`src/rtl/fractal_render.sv`:
```
// rtl/fractal_render.sv - Mandelbrot escape-time renderer writing one count per pixel into a frame buffer.
// Optional FRACTAL_AUTO_RESTART_EN: chain frames back-to-back from DONE, re-latching the view inputs.
module fractal_render #(
    parameter int W      = 16,
    parameter int FRAC   = 12,
    parameter int HRES   = 640,
    parameter int VRES   = 480,
    parameter int ITER_W = 7,
    parameter int ADDR_W = 19
) (
    input  logic              Clk_100M,
    input  logic              reset,
    input  logic              start,
    input  logic [W-1:0]      start_x,
    input  logic [W-1:0]      start_y,
    input  logic [W-1:0]      step_x,
    input  logic [W-1:0]      step_y,
    input  logic [ITER_W-1:0] max_iter,
    output logic              busy,
    output logic              done,
    output logic [ADDR_W-1:0] addr_w,
    output logic [ITER_W-1:0] din,
    output logic              wea
);

    localparam int COL_W  = (HRES > 1) ? $clog2(HRES) : 1;
    localparam int LINE_W = $clog2(VRES + 1);
    localparam logic signed [2*W:0] ESC_LIM =
        {{(2*W-2-2*FRAC){1'b0}}, 3'b100, {(2*FRAC){1'b0}}};

    typedef enum logic [2:0] {S_IDLE, S_LOAD, S_ITER, S_WRITE, S_DONE} state_t;

    state_t r_state;
    state_t w_next;

    logic signed [W-1:0]  r_sx, r_stx, r_sty;
    logic signed [W-1:0]  r_cx, r_cy;
    logic signed [W-1:0]  r_zx, r_zy;
    logic [ITER_W-1:0]    r_max;
    logic [ITER_W-1:0]    r_iter;
    logic [COL_W-1:0]     r_col;
    logic [LINE_W-1:0]    r_line;
    logic [ADDR_W-1:0]    r_addr;
    logic [ITER_W-1:0]    r_din;

    logic signed [2*W-1:0] w_zx_ext, w_zy_ext;
    logic signed [2*W-1:0] w_xx, w_yy, w_xy;
    logic signed [2*W:0]   w_mag, w_diff, w_xy2, w_diff_sh, w_xy2_sh;
    logic                  w_escape, w_limit, w_last_col, w_last_pix, w_new_frame;

    // Operands are sign-extended to 2W so the low 2W product bits are the exact signed product.
    assign w_zx_ext  = {{W{r_zx[W-1]}}, r_zx};
    assign w_zy_ext  = {{W{r_zy[W-1]}}, r_zy};
    assign w_xx      = w_zx_ext * w_zx_ext;
    assign w_yy      = w_zy_ext * w_zy_ext;
    assign w_xy      = w_zx_ext * w_zy_ext;
    assign w_mag     = {w_xx[2*W-1], w_xx} + {w_yy[2*W-1], w_yy};
    assign w_diff    = {w_xx[2*W-1], w_xx} - {w_yy[2*W-1], w_yy};
    assign w_xy2     = {w_xy, 1'b0};
    assign w_diff_sh = w_diff >>> FRAC;
    assign w_xy2_sh  = w_xy2 >>> FRAC;

    assign w_escape   = (w_mag > ESC_LIM);
    assign w_limit    = (r_iter == r_max);
    assign w_last_col = (r_col == COL_W'(HRES - 1));
    assign w_last_pix = w_last_col && (r_line == LINE_W'(VRES - 1));

`ifdef FRACTAL_AUTO_RESTART_EN
    assign w_new_frame = ((r_state == S_IDLE) && start) || (r_state == S_DONE);
`else
    assign w_new_frame = (r_state == S_IDLE) && start;
`endif

    always_ff @(posedge Clk_100M or posedge reset) begin
        if (reset) begin
            r_state <= S_IDLE;
        end else begin
            r_state <= w_next;
        end
    end

    always_comb begin
        w_next = r_state;
        case (r_state)
            S_IDLE:  if (start) w_next = S_LOAD;
            S_LOAD:  w_next = S_ITER;
            S_ITER:  if (w_escape || w_limit) w_next = S_WRITE;
            S_WRITE: w_next = w_last_pix ? S_DONE : S_LOAD;
`ifdef FRACTAL_AUTO_RESTART_EN
            S_DONE:  w_next = S_LOAD;
`else
            S_DONE:  w_next = S_IDLE;
`endif
            default: w_next = S_IDLE;
        endcase
    end

    always_comb begin
        wea  = (r_state == S_WRITE);
        done = (r_state == S_DONE);
`ifdef FRACTAL_AUTO_RESTART_EN
        busy = (r_state != S_IDLE);
`else
        busy = (r_state == S_LOAD) || (r_state == S_ITER) || (r_state == S_WRITE);
`endif
    end

    always_ff @(posedge Clk_100M or posedge reset) begin
        if (reset) begin
            r_sx   <= '0;
            r_stx  <= '0;
            r_sty  <= '0;
            r_max  <= '0;
            r_cx   <= '0;
            r_cy   <= '0;
            r_zx   <= '0;
            r_zy   <= '0;
            r_iter <= '0;
            r_col  <= '0;
            r_line <= '0;
            r_addr <= '0;
            r_din  <= '0;
        end else begin
            // View parameters are captured once per frame; later input changes are invisible.
            if (w_new_frame) begin
                r_sx   <= start_x;
                r_stx  <= step_x;
                r_sty  <= step_y;
                r_max  <= max_iter;
                r_cx   <= start_x;
                r_cy   <= start_y;
                r_col  <= '0;
                r_line <= '0;
                r_addr <= '0;
            end
            case (r_state)
                S_LOAD: begin
                    r_zx   <= '0;
                    r_zy   <= '0;
                    r_iter <= '0;
                end
                S_ITER: begin
                    if (w_escape || w_limit) begin
                        r_din <= r_iter;
                    end else begin
                        r_zx   <= w_diff_sh[W-1:0] + r_cx;
                        r_zy   <= w_xy2_sh[W-1:0] + r_cy;
                        r_iter <= r_iter + ITER_W'(1);
                    end
                end
                S_WRITE: begin
                    r_addr <= r_addr + ADDR_W'(1);
                    if (w_last_col) begin
                        r_col  <= '0;
                        r_cx   <= r_sx;
                        r_line <= r_line + LINE_W'(1);
                        r_cy   <= r_cy + r_sty;
                    end else begin
                        r_col <= r_col + COL_W'(1);
                        r_cx  <= r_cx + r_stx;
                    end
                end
                default: ;
            endcase
        end
    end

    assign addr_w = r_addr;
    assign din    = r_din;

endmodule

```
`config.mk`:
```
export PLATFORM = ihp-sg13g2
export DESIGN_NAME = fractal_render
export DESIGN_NICKNAME = d
export VERILOG_FILES = /design/src/rtl/fractal_render.sv
export SDC_FILE = /design/constraint.sdc
export NUM_CORES = 2
export LEC_CHECK = 0
export BUFFER_PORTS_ARGS = -buffer_cell sg13g2_buf_2
export CORE_MARGIN = 35
export CORE_UTILIZATION = 59
export DETAILED_ROUTE_END_ITERATION = 8
export MAX_ROUTING_LAYER = Metal4
export PLACE_DENSITY_LB_ADDON = 0.15
export SLEW_MARGIN = 15
export SYNTH_ARGS = -nofsm -noshare
export SYNTH_HDL_FRONTEND = slang
export SYNTH_SLANG_ARGS = --single-unit
```
`constraint.sdc`:
```
create_clock -name Clk_100M -period 5 [get_ports Clk_100M]
set_input_delay 0 -clock Clk_100M [delete_from_list [all_inputs] [get_ports Clk_100M]]
set_output_delay 0 -clock Clk_100M [all_outputs]
set_load 0.1 [all_outputs]
```
==> impl_results.md <==
- Status: complete, but fails checks
- Failing checks: fanout limit, setup timing
- Clk sinks: 174
- Data arrival, critical path: 6.12 ns
- Commonest non-fill, non-tap cell in the layout: buf_1
- DR pass1 iterations: 7
- Sequential area share after synthesis: 0.0911
- Ys Warns: 1
- Port-buffer cells: 102
- Critical path's most frequent cell: buf_1
- Largest net degree at the start of global routing: 17
- Well Taps: 0
- Min Hold Slack: 0.229 ns
- VDD IR-drop max: 0.0182 V
- Cell Pwr Density: 256 nW/µm²
- Via-to-Cell Ratio: 6.11
- DR DRC count: 0
- I/O pin count: 103
- Post-layout nets: 10,900
- Logic gate share of total power: 0.828
- Slack of the critical path: -0.959 ns
- Antenna diodes: 0
- Cell area after synthesis: 93,600 µm²
- Core Util, Final: 0.728
- Ratio of cells with drive above 1 in the final layout: 0.0777
- Syn nets: 8,544
- Routed WL: 263 mm
- First-pass GRT wire length: 398 mm
- Core Area: 156,000 µm²
- Initial Util: 0.598
- Post-Syn Instances: 8,470
- Hold depth: 3
- DP Area: 108,000 µm²
- Max-slew violations: 0
- WL per Instance: 24.2 µm
- Max Buffers Root-to-Sink: 3
- Global Route Usage Sum: 0.200
- Hold WC Path Type: in2reg
- Avg Inst Size Synth: 11.0 µm²
- Critical Path Fanout Max: 8
- Most frequent cells in the layout: 2,727 x buf_1, 1,109 x xnor2_1, 1,075 x nand2_1
- CTS Buf Count: 49
- Final Hold Viols: 0
- GRT overflow: 0
- CTS clk-pin slew, worst paths: 0.02 ns
- Predominant post-synthesis flop cell: dfrbpq_1
- Internal power: 0.0150 W
- Clk root buf: buf_16
- Die H: 468 µm
- Crit Path Class: reg2reg
- Max Freq: 168 MHz
- Seq pwr share: 0.101
- Routed Antenna Nets: 0
- Switch share: 0.485
- # setup viols final: 47
- Die Area: 219,000 µm²
- Metal4 WL post-DR: 29.2 mm
- Routed wl Metal3: 111 mm
- Rel. slew slack: 0.754
- CP peak stage delay: 0.27 ns
- Fillcell total: 8,028
- Routed vias: 66,500
- Htree depth: 5
- RSZ-0062 raised after global routing: true
- Vias in the first global route: 61,100
- Worst Setup End Kind: register
- DP HPWL: 210 mm
- Post-synthesis cell type count: 40
- Metal2 Wirelength: 123 mm
- Reg2Reg Depth: 47
- Clock skew: 0.0509 ns
- Initial antenna violation count: 0
- #FFs+latches synth: 174
- Clock Latency Late Sink: 0.33 ns
- Sw Pwr: 0.0141 W
- Leakage power: 3340 nW
- Detailed Route Iter0 Violations: 5,242
- Gpl congestion: 0.697
- Max-Cap Viols: 0
- Growth of design area from synthesis to finish: 21.7%
- Num rows: 104
- CTS tree: done
- Required time worst endpoint: 5.16 ns
- Fin crit share: 1.19
- Slowest CP cell: xnor2_1
- Startpoint Class: register
- Fin area: 114,000 µm²
- Clock power frac: 0.071
- Die X: 468 µm
- Tmin final: 5.96 ns
- Worst Tran Pin Value: 0.617 ns
- Max-fanout violation count: 1
## final timing paths
check                           startpoint   endpoint  slack [ns]
worst min register to register     r_sx[6]    r_sx[6]        0.28
worst max-delay path               r_zy[2]    r_zy[6]       -0.96
max in group asynchronous            reset    r_zy[1]        3.17
worst min-delay path             step_x[3]   r_stx[3]        0.23
min in group asynchronous            reset  addr_w[7]        0.41
worst max register to register     r_zy[2]    r_zy[6]       -0.96
## cells in the mapped netlist (174+ instances only)
cell type	count	area (µm²)
inv_1	262	1430
xnor2_1	1109	16100
a21o_1	213	2710
nand3_1	218	1980
a21oi_1	627	5690
and2_1	252	2290
xor2_1	378	5490
a22oi_1	207	2250
o21ai_1	898	8150
nor2_1	693	5030
buf_1	643	4670
nand2b_1	205	1860
dfrbpq_1	174	8520
nand2_1	1092	7930
buf_2	199	1810
## worst max-delay path: cells and delay by family (launching register included)
family / cells / cell delay [ns]
AOI/OAI and AO/OA: 6 / 0.87
buffers and inverters: 27 / 2.68
muxes: 1 / 0.12
xor gates and xnor gates: 4 / 0.73
DFF: 1 / 0.24
and+or+nand+nor: 9 / 1.14
## state kept, by name, indices dropped and copies added, names as in the netlist, 9 cells and up
name	count
addr_w	19
r_col	10
r_cx	16
r_cy	16
r_line	9
r_stx	16
r_sty	16
r_sx	16
r_zx	16
r_zy	16
## final cells by class
cell class | count | area [µm²] | area share
Clock inverter | 14 | 76.2 | 0.000669
Timing Repair Buffer | 3435 | 28800 | 0.253
Inverter | 269 | 1490 | 0.0131
Sequential cell | 174 | 8560 | 0.0752
Clock buffer | 49 | 2220 | 0.0195
Multi-Input combinational cell | 6937 | 72600 | 0.638
## cell families (layout without fill, tap and decap cells)
logic type | after synthesis | count (layout) | synth area share
and+or+nand+nor | 3220 | 3220 | 0.290
AOI/OAI and AO/OA | 2067 | 2067 | 0.220
xor gates and xnor gates | 1487 | 1487 | 0.231
buffers and inverters | 1359 | 3767 | 0.137
DFF | 174 | 174 | 0.0911
muxes | 163 | 163 | 0.0316
## routing by layer
metal,share of wire,vias to the layer above,global-route usage
Metal1,-,32800,-
Metal2,0.47,29600,0.352
Metal3,0.42,4049,0.224
Metal4,0.11,0,0.0177
Metal5,0,-,-
## timing repair
item                                    in CTS  in global routing
cloned                                       0                  0
pin swaps                                  139                154
endpoints found under the setup margin      47                 47
gates resized for setup                    109                126
setup buffers                              135                 93
hold endpoints to repair                    92                  1
hold buffers                                72                  1
## power groups by stage
stage	clock network, W	logic, W	registers (W)
detailed placement	0	0.0223	0.00291
finish	0.00206	0.0241	0.00294
floorplan	0	0.0148	0.00273
global route	0.00213	0.0260	0.00298
global placement	0	0.0217	0.00289
CTS	0.00202	0.0231	0.00291
## per-stage QoR
stage	worst slack [ns]	total power, W	setup TNS, ns	instances
after floorplan	-0.131	0.0175	-3.85	8470
after global placement	-0.637	0.0246	-27.68	10500
after detailed placement	-0.804	0.0252	-35.17	10500
after CTS	-0.573	0.0281	-24.68	10800
after global routing	-1.34	0.0312	-56.62	10900
final	-0.959	0.0291	-36.55	10900
No activity file was read; power rests on OpenSTA's default activity.
